### config.mk
export PLATFORM = ihp-sg13g2
export DESIGN_NAME = ks_program_memory
export DESIGN_NICKNAME = d
export VERILOG_FILES = /design/src/rtl/ks_program_memory.sv
export SDC_FILE = /design/constraint.sdc
export NUM_CORES = 1
export LEC_CHECK = 0
export BUFFER_PORTS_ARGS = -buffer_cell sg13g2_buf_2
export CORE_UTILIZATION = 45
export DETAILED_ROUTE_END_ITERATION = 8
export GPL_TIMING_DRIVEN = 0
export PLACE_DENSITY = 0.65
export SYNTH_ARGS = -nofsm -noshare
export SYNTH_HDL_FRONTEND = slang
export SYNTH_SLANG_ARGS = --single-unit
### constraint.sdc
create_clock -name clk -period 1.4 [get_ports clk]
set_input_delay 0.07 -clock clk [delete_from_list [all_inputs] [get_ports clk]]
set_output_delay 0.07 -clock clk [all_outputs]
set_load 0.01 [all_outputs]
### src/rtl/ks_program_memory.sv
// Program/data RAM for the K&S core: zero-fill, then image load over valid/ready, then core access.
// Zero-latency core reads; load_ready is high only while loading, so the loader stalls during clear and run.
module ks_program_memory #(
    parameter int ADDR_W = 5,
    parameter int DATA_W = 16,
    parameter int DEPTH  = 32
) (
    input  logic              clk,
    input  logic              rst,
    input  logic [ADDR_W-1:0] cpu_addr,
    input  logic [DATA_W-1:0] cpu_wdata,
    input  logic              cpu_write,
    output logic [DATA_W-1:0] cpu_rdata,
    input  logic              load_valid,
    input  logic [DATA_W-1:0] load_data,
    input  logic              load_last,
    output logic              load_ready,
    output logic [ADDR_W:0]   load_count,
    output logic              load_trunc,
    output logic              cpu_rst_n
);

    typedef enum logic [1:0] {
        CLEAR = 2'd0,
        LOAD  = 2'd1,
        RUN   = 2'd2
    } state_t;

    localparam logic [ADDR_W-1:0] LAST_PTR = ADDR_W'(DEPTH - 1);
    localparam logic [ADDR_W:0]   LAST_CNT = (ADDR_W + 1)'(DEPTH - 1);

    state_t            state;
    state_t            state_nxt;
    logic [ADDR_W-1:0] clr_ptr;
    logic              accept;
    logic              mem_we;
    logic [ADDR_W-1:0] mem_waddr;
    logic [DATA_W-1:0] mem_wdat;
    logic [DATA_W-1:0] mem [DEPTH];

    assign load_ready = (state == LOAD);
    assign cpu_rdata  = (state == RUN) ? mem[cpu_addr] : '0;

    // One write port; the state alone picks which source owns it.
    always_comb begin
        state_nxt = state;
        accept    = 1'b0;
        mem_we    = 1'b0;
        mem_waddr = '0;
        mem_wdat  = '0;
        case (state)
            CLEAR: begin
                mem_we    = 1'b1;
                mem_waddr = clr_ptr;
                if (clr_ptr == LAST_PTR) begin
                    state_nxt = LOAD;
                end
            end
            LOAD: begin
                if (load_valid) begin
                    accept    = 1'b1;
                    mem_we    = 1'b1;
                    mem_waddr = load_count[ADDR_W-1:0];
                    mem_wdat  = load_data;
                    if (load_last || (load_count == LAST_CNT)) begin
                        state_nxt = RUN;
                    end
                end
            end
            RUN: begin
                if (cpu_write) begin
                    mem_we    = 1'b1;
                    mem_waddr = cpu_addr;
                    mem_wdat  = cpu_wdata;
                end
            end
            default: state_nxt = CLEAR;
        endcase
    end

    always_ff @(posedge clk) begin
        if (rst) begin
            state      <= CLEAR;
            clr_ptr    <= '0;
            load_count <= '0;
            load_trunc <= 1'b0;
            cpu_rst_n  <= 1'b0;
        end else begin
            state     <= state_nxt;
            cpu_rst_n <= (state_nxt == RUN);
            if (state == CLEAR) begin
                clr_ptr <= clr_ptr + 1'b1;
            end
            if (accept) begin
                load_count <= load_count + 1'b1;
                if (!load_last && (load_count == LAST_CNT)) begin
                    load_trunc <= 1'b1;
                end
            end
        end
    end

    always_ff @(posedge clk) begin
        if (mem_we && !rst) begin
            mem[mem_waddr] <= mem_wdat;
        end
    end

endmodule

==> reports/metrics.sh, run 1 <==
RUN_STATUS='finished with violations'
FAILED_CHECKS='max-fanout violations, negative setup slack'
WORST_CLOCK_SKEW_PS=11.0
CLKSINKCOUNT=526
CTS.ROOT.BUFFER_CELL='buf_16'
GLOBALROUTETOTALUTIL=0.144
AVGSYNTHCELLAREA_SQ_UM=24.6
SYNTH.YOSYS.WARNINGS=1
HOLD-WORST-SLACK_PS=128
DP.FINAL_HPWL_MM=103
SYNTH.FF_LATCH_COUNT=526
SYNTH_COMMONEST_CELLS='576 x mux2_1, 526 x dfrbpq_1, 89 x buf_2'
SYNTH_TOP_CELL_BY_AREA='dfrbpq_1'
LAYOUT-AREA-OVERHEAD-VS-SYNTH_PCT=43.5
METAL2_USAGE_IN_GLOBAL_ROUTING=0.314
WL_PER_CELL_UM=49.5
SYNTH_TOP_FLOP_CELL='dfrbpq_1'
CHIPHEIGHT_UM=358
GRT.OVERFLOW.TOTAL=0
LARGEST_NET_DEGREE_AT_THE_START_OF_GLOBAL_ROUTING=17
WORST_PIN_SLEW_PS=554
TOP_CELLS_BY_AREA_IN_THE_SYNTHESIZED_NETLIST='dfrbpq_1 55%, mux2_1 22%, mux4_1 7.0%, buf_2 1.7%, buf_8 1.7%'
ROUTED-VIA-COUNT=19557
FINAL.PERIOD_UTILIZATION=1.41
WORST_EP_ARRIVAL_TIME_PS=2190
GRT_PASS1_VIAS=19707
TOP_USAGE_LAYER='Metal2'
PIN_COUNT=67
POSTPLACECELLAREA_SQ_UM=52700
P_LEAK_uW=3.01
ANTENNA_VIOLATIONS_BEFORE_REPAIR=0
DESIGN.DIE.AREA_SQ_UM=128000
VIA_PER_INST=6.56
SYNTH_SEQ_AREA_SHARE=0.548
FINALWEIGHTEDCONGESTION=0.485
CLK_PIN_SLEW_WORST_PATHS_PS=30
GLOBAL_ROUTE.USAGE.METAL4=0.0166
DRCVIOLATIONCOUNT=0
FIN_UTIL=0.651
TIMING.CRITICAL_PATH.FANOUT_MAX=8
DETAIL_ROUTE.ITER0.VIOLATIONS=1733
PORT_BUFFERS=58
RATIO_OF_CELLS_WITH_DRIVE_ABOVE_1_IN_THE_FINAL_LAYOUT=0.233
TNS_PS=-209080
TIMING.FINAL.CRIT_PERIOD_PS=1970
MAX_CAP_VIOL_COUNT=0
CLK-INSERTION-DELAY-LATE_PS=340
MAX_FREQ_GHz=0.506
CRITICAL_PATH_REQUIRED_PS=1620
CLOCK_TREE_FROM_TRITONCTS='built'
SETUP.WORST_PATH.END_CLASS='register'
NETLIST-CELL-TYPE-COUNT=38
FINAL.FILL_COUNT=4363
TAPS=0
SYNTH.TOP_CELL.AREA_SHARE=0.548
POWER_DENSITY_nW_PER_UM2=556
CTS-HTREE-LEVELS=4
WIRE_LENGTH_OF_THE_FIRST_GLOBAL_ROUTING_PASS_MM=193
FINAL_CRITICAL_PATH_SETUP_SLACK_PS=-574
RSZ0062_AT_GRT='true'
PINS_OVER_THEIR_FANOUT_LIMIT=1
WIRELENGTH_MM=148
FP.COREAREA_SQ_UM=104000
SYNTH_AREA_SQ_UM=47000
STARTPOINT_TYPE='register'
ROWS=85
CLK_PATH_BUF_DEPTH=3
TIMING.HOLD.WORST.CLASS='in2reg'
POST-ROUTE-CELL-AREA_SQ_UM=67400
SLEW_HEADROOM=0.779
FINAL_NET_COUNT=3012
SYNTH_MOST_COMMON_CELL='mux2_1'
DRT_FIRST_PASS_ITERS=5
TRITONCTS.NUM_BUFFERS=83
POSTSYNTHCELLCOUNT=1907
ANTENNA_CELLS_INSERTED=0
DIE_W_UM=358
PATH_CLASS='reg2reg'
REPORT.FINAL.SLEW_VIOL_COUNT=0
DRTANTENNAVIOLNETS=0
WORST_IR_DROP_ON_VDD_V=0.00872
FINALSETUPVIOLCOUNT=533
EFFECTIVE_UTILIZATION_AT_FLOORPLAN=0.453
GRT_UTIL_METAL3=0.251
FINAL_HOLD_VIOL_COUNT=0
-- what timing repair did --
item | in CTS | in global routing
gates resized for setup | 661 | 246
hold endpoints to repair | 3 | 0
hold buffers | 4 | 0
endpoints found under the setup margin | 536 | 534
pin swaps | 44 | 45
setup buffers | 156 | 126
-- per-stage QoR --
step                      power (uW)  setup WS [ps]  cells
after CTS                      37200           -432   2877
final                          37500           -574   2983
after global routing           38000           -649   2983
after global placement         21900           -890   2490
after floorplan                21600          -59.6   2432
after detailed placement       22100          -1820   2630
-- metal layers --
layer   vias up  wire length (um)
Metal1     9010                 -
Metal2     9537             68200
Metal3      954             68500
Metal4       56             10100
Metal5        -               836
-- cell usage in the layout (no fill, tap or decap), types with 51 or more instances in the layout --
master,count
o21ai_1,64
buf_2,147
nand2_1,53
buf_4,51
mux4_1,86
dfrbpq_1,522
buf_16,264
mux2_1,576
tiehi,526
buf_1,134
buf_8,177
-- path summary, 6_finish.rpt --
kind	startpoint	to	slack (ps)	depth (start not counted)
hold / removal	cpu_wdata[2]	mem[8][2]	130	5
setup / recovery	cpu_rst_n	mem[14][8]	-570	12
setup reg to reg	cpu_rst_n	mem[14][8]	-570	12
hold reg to reg	mem[6][15]	mem[6][15]	310	1
-- flip-flops by register name, indices dropped and copies added (netlist names) --
signal and flops:
load_count 6, state 1, mem 512, clr_ptr 5
cpu_rst_n 1, load_trunc 1
-- area by class of cell --
cell class | instances | area, sq um | share of cell area
buffer | 213 | 4660 | 0.0691
sequential | 526 | 25800 | 0.382
clock inverter | 1 | 7.26 | 0.000108
timing repair buffer | 467 | 10200 | 0.151
multi-input combinational | 1128 | 18400 | 0.273
inverter | 25 | 140 | 0.00207
clock buffer | 97 | 4400 | 0.0653
tie | 526 | 3820 | 0.0566
-- kinds of logic (layout without fill, tap and decap cells) --
logic type             after synthesis  after routing  synth area share
AO/OA/AOI/OAI                      135            135            0.0310
buffers and inverters              252            803            0.0628
flip-flops                         526            526             0.548
AND/OR/NAND/NOR                    320            320            0.0620
multiplexers                       662            662             0.292
XOR/XNOR                            11             11           0.00340
other                                1            526          0.000154
-- critical path, stage by stage (launching register included) --
cell and delay [ps]:
dfrbpq_2 230, buf_2 100, nand3b_1 170, buf_8 140, or2_1 130, a221oi_1 190
buf_2 150, buf_2 80, and4_1 200, buf_8 130, buf_16 80, buf_16 80
mux2_1 160
-- report_power, final --
part           switching, uW  internal, uW
registers               18.9         20400
clock network           4980         10100
logic                   1010           995
Power figures use the tool's default switching activity.
==> run 2, diff against run 1 <==
--- a/config.mk
+++ b/config.mk
@@ -7,9 +7,11 @@
 export LEC_CHECK = 0
 export BUFFER_PORTS_ARGS = -buffer_cell sg13g2_buf_2
 export CORE_UTILIZATION = 45
+export CTS_BUF_LIST = sg13g2_buf_8
 export DETAILED_ROUTE_END_ITERATION = 8
 export GPL_TIMING_DRIVEN = 0
 export PLACE_DENSITY = 0.65
+export SKIP_LAST_GASP = 1
 export SYNTH_ARGS = -nofsm -noshare
 export SYNTH_HDL_FRONTEND = slang
 export SYNTH_SLANG_ARGS = --single-unit
==> run 2 against run 1 <==
The run still ends with max-fanout violations, negative setup slack unresolved. Via count shrank 1.9%. Sequential cell count is the same. Maximum frequency grew 3.0%. Worst hold slack lost 50 ps. Global-route usage shrank 0.40 points.
==> reports/metrics.sh, run 2 (synthesis results as in run 1) <==
RUN_STATUS='finished with violations'
FAILED_CHECKS='max-fanout violations, negative setup slack'
DETAILEDPLACE.WORSTSLACK_PS=-1820  # unchanged
FP.COREAREA_SQ_UM=104000  # unchanged
MOST_FLOP_HEAVY_REGISTER='mem'
DRT_FIRST_PASS_ITERS=5  # unchanged
DRCVIOLATIONCOUNT=0  # unchanged
POWER_DENSITY_nW_PER_UM2=498  # -10%
POSTPLACECELLAREA_SQ_UM=52700  # unchanged
FINAL_COMMON_CELL='mux2_1'
LARGEST_NET_DEGREE_AT_THE_START_OF_GLOBAL_ROUTING=17  # unchanged
WORST_PIN_SLEW_PS=549  # -5.25 ps
WORST_EP_ARRIVAL_TIME_PS=2170  # -20 ps
TRITONCTS.NUM_BUFFERS=83  # unchanged
MAX_FREQ_GHz=0.522  # +3.0%
TOP_REGISTERS='mem: 512 flops, load_count: 6 flops, clr_ptr: 5 flops'
TAPS=0  # unchanged
R2R-START='cpu_rst_n'
FINALWEIGHTEDCONGESTION=0.485  # unchanged
HOLD-PATH-CELL-COUNT=5  # unchanged
RATIO_OF_CELLS_WITH_DRIVE_ABOVE_1_IN_THE_FINAL_LAYOUT=0.226  # -0.00689
SLEW_HEADROOM=0.781  # +0.00209
WORST_R2R_PATH_DEPTH=14  # +2
TIMING.CRITICAL_PATH.FANOUT_MAX=8  # unchanged
WORST_HOLD_PATH.ENDPOINT='mem[7][14]'
WORST_IR_DROP_ON_VDD_V=0.00683  # -22%
ANTENNA_CELLS_INSERTED=0  # unchanged
FINALSETUPVIOLCOUNT=532  # -0.19%
ANTENNA_VIOLATIONS_BEFORE_REPAIR=1  # +1
CLOCK_TREE_FROM_TRITONCTS='built'
CRITICAL_PATH_REQUIRED_PS=1660  # +40 ps
CHIPHEIGHT_UM=358  # unchanged
DRTANTENNAVIOLNETS=0  # unchanged
RSZ0062_AT_GRT='true'
R2R_END='mem[7][12]'
GRT_PASS1_VIAS=19233  # -2.4%
CLK_PIN_SLEW_WORST_PATHS_PS=40  # about the same
CLK_PATH_BUF_DEPTH=3  # unchanged
MAX_CAP_VIOL_COUNT=0  # unchanged
GLOBALROUTETOTALUTIL=0.140  # -0.00398
LAYOUT.CELLS.MOST_COMMON_LIST='575 x mux2_1, 526 x tiehi, 520 x dfrbpq_1, 285 x buf_8, 145 x buf_2'
HOLD_PATH.STARTPOINT='cpu_wdata[14]'
EFFECTIVE_UTILIZATION_AT_FLOORPLAN=0.453  # unchanged
DETAIL_ROUTE.ITER0.VIOLATIONS=1493  # -14%
PORT_BUFFERS=58  # unchanged
DPL.CELL_COUNT=2630  # unchanged
P_LEAK_uW=3.13  # +3.8%
DIE_W_UM=358  # unchanged
REG2REG_SLACK_PS=-520  # +60 ps
WL_PER_CELL_UM=48.1  # -2.7%
FINAL.PERIOD_UTILIZATION=1.37  # -0.0416
LARGEST_REG_FLOPS=512  # unchanged
FINAL_HOLD_VIOL_COUNT=0  # unchanged
WIRE_LENGTH_OF_THE_FIRST_GLOBAL_ROUTING_PASS_MM=187  # -2.7%
DESIGN.DIE.AREA_SQ_UM=128000  # unchanged
PATH_CLASS='reg2reg'
FINAL_NET_COUNT=2978  # -1.1%
ROUTED-VIA-COUNT=19184  # -1.9%
CTS-HTREE-LEVELS=4  # unchanged
VIA_PER_INST=6.50  # -0.81%
FIN_UTIL=0.610  # -0.0402
WIRELENGTH_MM=142  # -3.8%
PIN_COUNT=67  # unchanged
CLKSINKCOUNT=526  # unchanged
CLK-INSERTION-DELAY-LATE_PS=380  # +40 ps
FINAL_CRITICAL_PATH_SETUP_SLACK_PS=-516  # +58.3 ps
SETUP.WORST_PATH.END_CLASS='register'
POST-ROUTE-CELL-AREA_SQ_UM=63300  # -6.2%
REPORT.FINAL.SLEW_VIOL_COUNT=0  # unchanged
CTS.ROOT.BUFFER_CELL='buf_8'
DESIGN_POWER_TOTAL_uW=31500  # -16%
FINISH.CELL_COUNT_WITHOUT_FILLERS=2950  # -1.1%
LAYOUT-AREA-OVERHEAD-VS-SYNTH_PCT=34.6
TIMING.FINAL.CRIT_PERIOD_PS=1920  # -58.3 ps
WORST_CLOCK_SKEW_PS=11.7  # +0.714 ps
ROWS=85  # unchanged
DP.FINAL_HPWL_MM=103  # unchanged
STARTPOINT_TYPE='register'
GRT.OVERFLOW.TOTAL=0  # unchanged
TIMING.HOLD.WORST.CLASS='in2reg'
PINS_OVER_THEIR_FANOUT_LIMIT=1  # unchanged
[run 2: timing repair]
action | CTS | global route
pin swaps | 41 | 50
setup buffers | 106 | 138
endpoints found under the hold margin | 6 | 0
gates resized for setup | 496 | 293
gates cloned | 0 | 0
endpoints found under the setup margin | 536 | 531
hold buffers | 3 | 0
[run 2: report_power, final]
part / total [uW] / internal, uW / switching, uW
logic: 1920 / 942 / 980
registers: 20400 / 20400 / 18.3
clock network: 9200 / 5100 / 4100
[run 2: worst max-delay path, stage by stage, from the launching register on]
cell	delay, ps
dfrbpq_2	250
buf_16	100
buf_16	60
nand2b_2	70
buf_1	90
buf_2	80
nor2_2	70
buf_8	110
a21o_1	100
buf_8	90
nand4_1	280
buf_8	180
buf_16	80
buf_16	80
mux2_1	130
[run 2: through the flow]
| stage | TNS, ps | hold slack, ps |
|---|---|---|
| after floorplan | -3290 | 211 |
| after global placement | -107890 | 270 |
| after detailed placement | -457360 | 270 |
| after CTS | -189940 | 40.8 |
| after global routing | -253510 | 40.4 |
| final | -213780 | 78.4 |
[run 2: how the worst max path moves through the flow]
stage	from	to	slack [ps]
2_1_floorplan	cpu_rst_n	mem[19][5]	-60
3_3_place_gp	cpu_addr[1]	cpu_rdata[7]	-890
3_5_place_dp	cpu_addr[3]	cpu_rdata[1]	-1820
4_1_cts	cpu_addr[3]	cpu_rdata[1]	-490
5_1_grt	cpu_rst_n	cpu_rdata[2]	-600
6_report	cpu_rst_n	mem[7][12]	-520
[run 2: layout make-up]
class	instances	area, sq um
Buffer	221	4600
Clock buffer	97	2290
Clock inverter	2	10.9
Fill cell	4778	40400
Inverter	25	140
Multi-Input combinational cell	1128	18400
Sequential cell	526	25800
Tie cell	526	3820
Timing Repair Buffer	425	8190
[run 2: metal layers]
metal   share of wire  routed length, um  global-route usage
Metal4          0.068               9630              0.0104
Metal5         0.0038                544                   0
Metal2           0.45              64100               0.307
Metal3           0.48              67700               0.248
==> run 3, diff against run 2 <==
--- a/config.mk
+++ b/config.mk
@@ -11,6 +11,7 @@
 export DETAILED_ROUTE_END_ITERATION = 8
 export GPL_TIMING_DRIVEN = 0
 export PLACE_DENSITY = 0.65
+export REMOVE_ABC_BUFFERS = 1
 export SKIP_LAST_GASP = 1
 export SYNTH_ARGS = -nofsm -noshare
 export SYNTH_HDL_FRONTEND = slang
==> constraint.sdc (replaced) <==
create_clock -name clk -period 1.4 [get_ports clk]
set_input_delay 0.28 -clock clk [delete_from_list [all_inputs] [get_ports clk]]
set_output_delay 0.28 -clock clk [all_outputs]
set_load 0.01 [all_outputs]
==> run 3 against run 2 <==
The flow still finishes with violations (max-fanout violations, negative setup slack). Non-clock buffer count decreased by 95. Sequential share of layout area increased by 1.8 points. Maximum frequency decreased by 7.4%. Clock skew increased by 5.5 ps. Critical endpoint is now mem[10][9]. Worst setup slack got worse by 150 ps. Worst hold slack improved by 39 ps. Clock power decreased by 1%. Critical path depth unchanged. Largest power group unchanged. Via count decreased by 7.1%. Global-route usage decreased by 2.9 points. Core utilization decreased by 2.6 points.
==> reports/metrics.sh, run 3 (synthesis results as in run 1) <==
DESIGN_POWER_TOTAL_uW=31100  # -1.3%
P_LEAK_uW=3.24  # +3.6%
CLK-INSERTION-DELAY-LATE_PS=390  # about the same
WORST_PIN_SLEW_PS=444  # -105 ps
FP.COREAREA_SQ_UM=104000  # unchanged
TIMING.FINAL.CRIT_PERIOD_PS=2070  # +152 ps
FINAL_CRITICAL_PATH_SETUP_SLACK_PS=-669  # -152 ps
EFFECTIVE_UTILIZATION_AT_FLOORPLAN=0.453  # unchanged
DP.FINAL_HPWL_MM=78.5  # -24%
DESIGN.DIE.AREA_SQ_UM=128000  # unchanged
REPORT.FINAL.SLEW_VIOL_COUNT=0  # unchanged
SLEW_HEADROOM=0.823  # +0.0419
FAILED_CHECKS='max-fanout violations, negative setup slack'
ANTENNA_VIOLATIONS_BEFORE_REPAIR=0  # -1
LAYOUT.CELLS.MOST_COMMON_LIST='575 x mux2_1, 526 x tiehi, 524 x dfrbpq_1, 226 x buf_8, 151 x buf_1'
FINAL.FILL_COUNT=4898  # +2.5%
PATH_CLASS='reg2reg'
VIA_PER_INST=6.24  # -4.0%
MAX_CAP_VIOL_COUNT=0  # unchanged
ROUTED-VIA-COUNT=17813  # -7.1%
LARGEST_NET_DEGREE_AT_THE_START_OF_GLOBAL_ROUTING=17  # unchanged
HOLD-WORST-SLACK_PS=118  # +39.3 ps
LAYOUT-AREA-OVERHEAD-VS-SYNTH_PCT=28.8
SEQ_AREA_SQ_UM=25800  # about the same
PIN_COUNT=67  # unchanged
WORST_EP_ARRIVAL_TIME_PS=2330  # +160 ps
SETUP.WORST_PATH.END_CLASS='register'
POWER_DENSITY_nW_PER_UM2=514  # +3.2%
CTS_HOLD_BUFFERS_ADDED=0  # -3
RUN_STATUS='finished with violations'
TIMING.CRITICAL_PATH.SLOWEST_CELL_DELAY_PS=260  # -20 ps
CELL_WITH_THE_LARGEST_STAGE_DELAY_ON_THE_WORST_PATH='buf_1'
GLOBALROUTETOTALUTIL=0.111  # -0.0292
DETAILROUTE.WIRELENGTH.METAL4_MM=4.85  # -50%
WIRELENGTH_MM=113  # -20%
RATIO_OF_CELLS_WITH_DRIVE_ABOVE_1_IN_THE_FINAL_LAYOUT=0.203  # -0.0236
TNS_PS=-256390  # -42,600 ps
MULTI_INPUT_COMB_AREA_SQ_UM=18500  # +0.37%
PATH_COMMON_CELL='buf_1'
TAPS=0  # unchanged
CRIT_PATH_CELL_TRACE='buf_8, buf_16, buf_1, buf_16, nand2b_2, a21oi_2, buf_1, buf_1, nor3_2, buf_8, nand4_1, buf_2, buf_1, mux2_1'
STARTPOINT_TYPE='register'
TRITONCTS.NUM_BUFFERS=83  # unchanged
CTS.ROOT.BUFFER_CELL='buf_8'
WORST_CLOCK_SKEW_PS=17.2  # +5.47 ps
DRTANTENNAVIOLNETS=0  # unchanged
CTS-HTREE-LEVELS=4  # unchanged
LARGEST_REG_FLOPS=512  # unchanged
TIMING.CRITICAL_PATH.FANOUT_MAX=8  # unchanged
GRT_PASS1_VIAS=18515  # -3.7%
CLKSINKCOUNT=526  # unchanged
WL_PER_CELL_UM=39.6  # -18%
CLOCK_TREE_FROM_TRITONCTS='built'
PORT_BUFFERS=66  # +14%
CLK_PATH_BUF_DEPTH=3  # unchanged
WIRE_LENGTH_OF_THE_FIRST_GLOBAL_ROUTING_PASS_MM=157  # -16%
MOST_FLOP_HEAVY_REGISTER='mem'
DETAILROUTE.WIRELENGTH.METAL3_MM=51.6  # -24%
DRCVIOLATIONCOUNT=0  # unchanged
DIE_W_UM=358  # unchanged
DETAIL_ROUTE.ITER0.VIOLATIONS=1082  # -28%
CLK_PIN_SLEW_WORST_PATHS_PS=40  # about the same
FINAL_COMMON_CELL='mux2_1'
FINALWEIGHTEDCONGESTION=0.518  # +6.9%
FINAL_HOLD_VIOL_COUNT=0  # unchanged
TOP_REGISTERS='mem: 512 flops, load_count: 6 flops, clr_ptr: 5 flops'
DRT_FIRST_PASS_ITERS=5  # unchanged
GRT.OVERFLOW.TOTAL=0  # unchanged
CRITICAL-PATH-TOP-DELAY-FAMILY='buffers and inverters'
WORST_IR_DROP_ON_VDD_V=0.00914  # +34%
ANTENNA_CELLS_INSERTED=0  # unchanged
FINAL.PERIOD_UTILIZATION=1.48  # +0.109
FINAL_NET_COUNT=2883  # -3.2%
RSZ0062_AT_GRT='true'
TIMING.HOLD.WORST.CLASS='in2reg'
FIN_UTIL=0.584  # -0.0263
WIRELENGTH_METAL2_MM=56.2  # -12%
ROWS=85  # unchanged
PINS_OVER_THEIR_FANOUT_LIMIT=1  # unchanged
CRITICAL_PATH_REQUIRED_PS=1660  # about the same
MAX_FREQ_GHz=0.483  # -7.4%
FINALSETUPVIOLCOUNT=529  # -0.56%
CHIPHEIGHT_UM=358  # unchanged
CRITPATHBUFINV=9  # unchanged
## run 3: cell count changes in the layout (fill, tap and decap cells not counted), moves of 5 or more
cell,delta
and4_1,-9
nor2b_2,+5
nand2_1,-7
nor2b_1,-5
buf_8,-59
nor2_1,+7
buf_4,-20
and4_2,+9
buf_1,+19
buf_2,-7
nor2_2,-7
buf_16,-25
nand2_2,+7
## run 3: layout make-up
type / count / area share
Sequential cell: 526 / 0.426
Multi-Input combinational cell: 1128 / 0.306
Clock inverter: 1 / 0.000120
Timing Repair Buffer: 551 / 0.165
Inverter: 25 / 0.00249
Clock buffer: 97 / 0.0378
Tie cell: 526 / 0.0631
## run 3: metrics by stage
step | area [sq um] | setup WS, ps | cells
after global routing | 60500 | -771 | 2854
after detailed placement | 50400 | -2000 | 2519
after floorplan | 48000 | -1160 | 2205
final | 60500 | -669 | 2854
after global placement | 48600 | -4180 | 2271
after CTS | 57700 | -578 | 2765
## run 3: power breakdown
part	internal, uW	total [uW]	switching, uW
sequential	20400	20400	22.3
combinational	812	1620	810
clock	5090	9090	4000
## run 3: worst paths after layout
path | start | end | slack [ps] | cells after the start
max | state[0] | mem[10][9] | -670 | 14
max reg2reg | state[0] | mem[10][9] | -670 | 14
min | load_last | load_trunc | 120 | 3
min reg2reg | load_trunc | load_trunc | 310 | 2
## run 3: tightest hold or removal path, stage by stage
cell and delay (ps):
buf_2 60, nand3b_1 70, a21oi_1 60
## run 3: routing by layer
layer | part of all wire | track usage
Metal5 | 0.0044 | 0.00164
Metal2 | 0.50 | 0.253
Metal3 | 0.46 | 0.189
Metal4 | 0.043 | 0.00586
## run 3: timing repair
item	CTS	global route
setup buffers	152	94
pin swaps	62	36
resized for setup	541	240
endpoints found under the setup margin	536	533
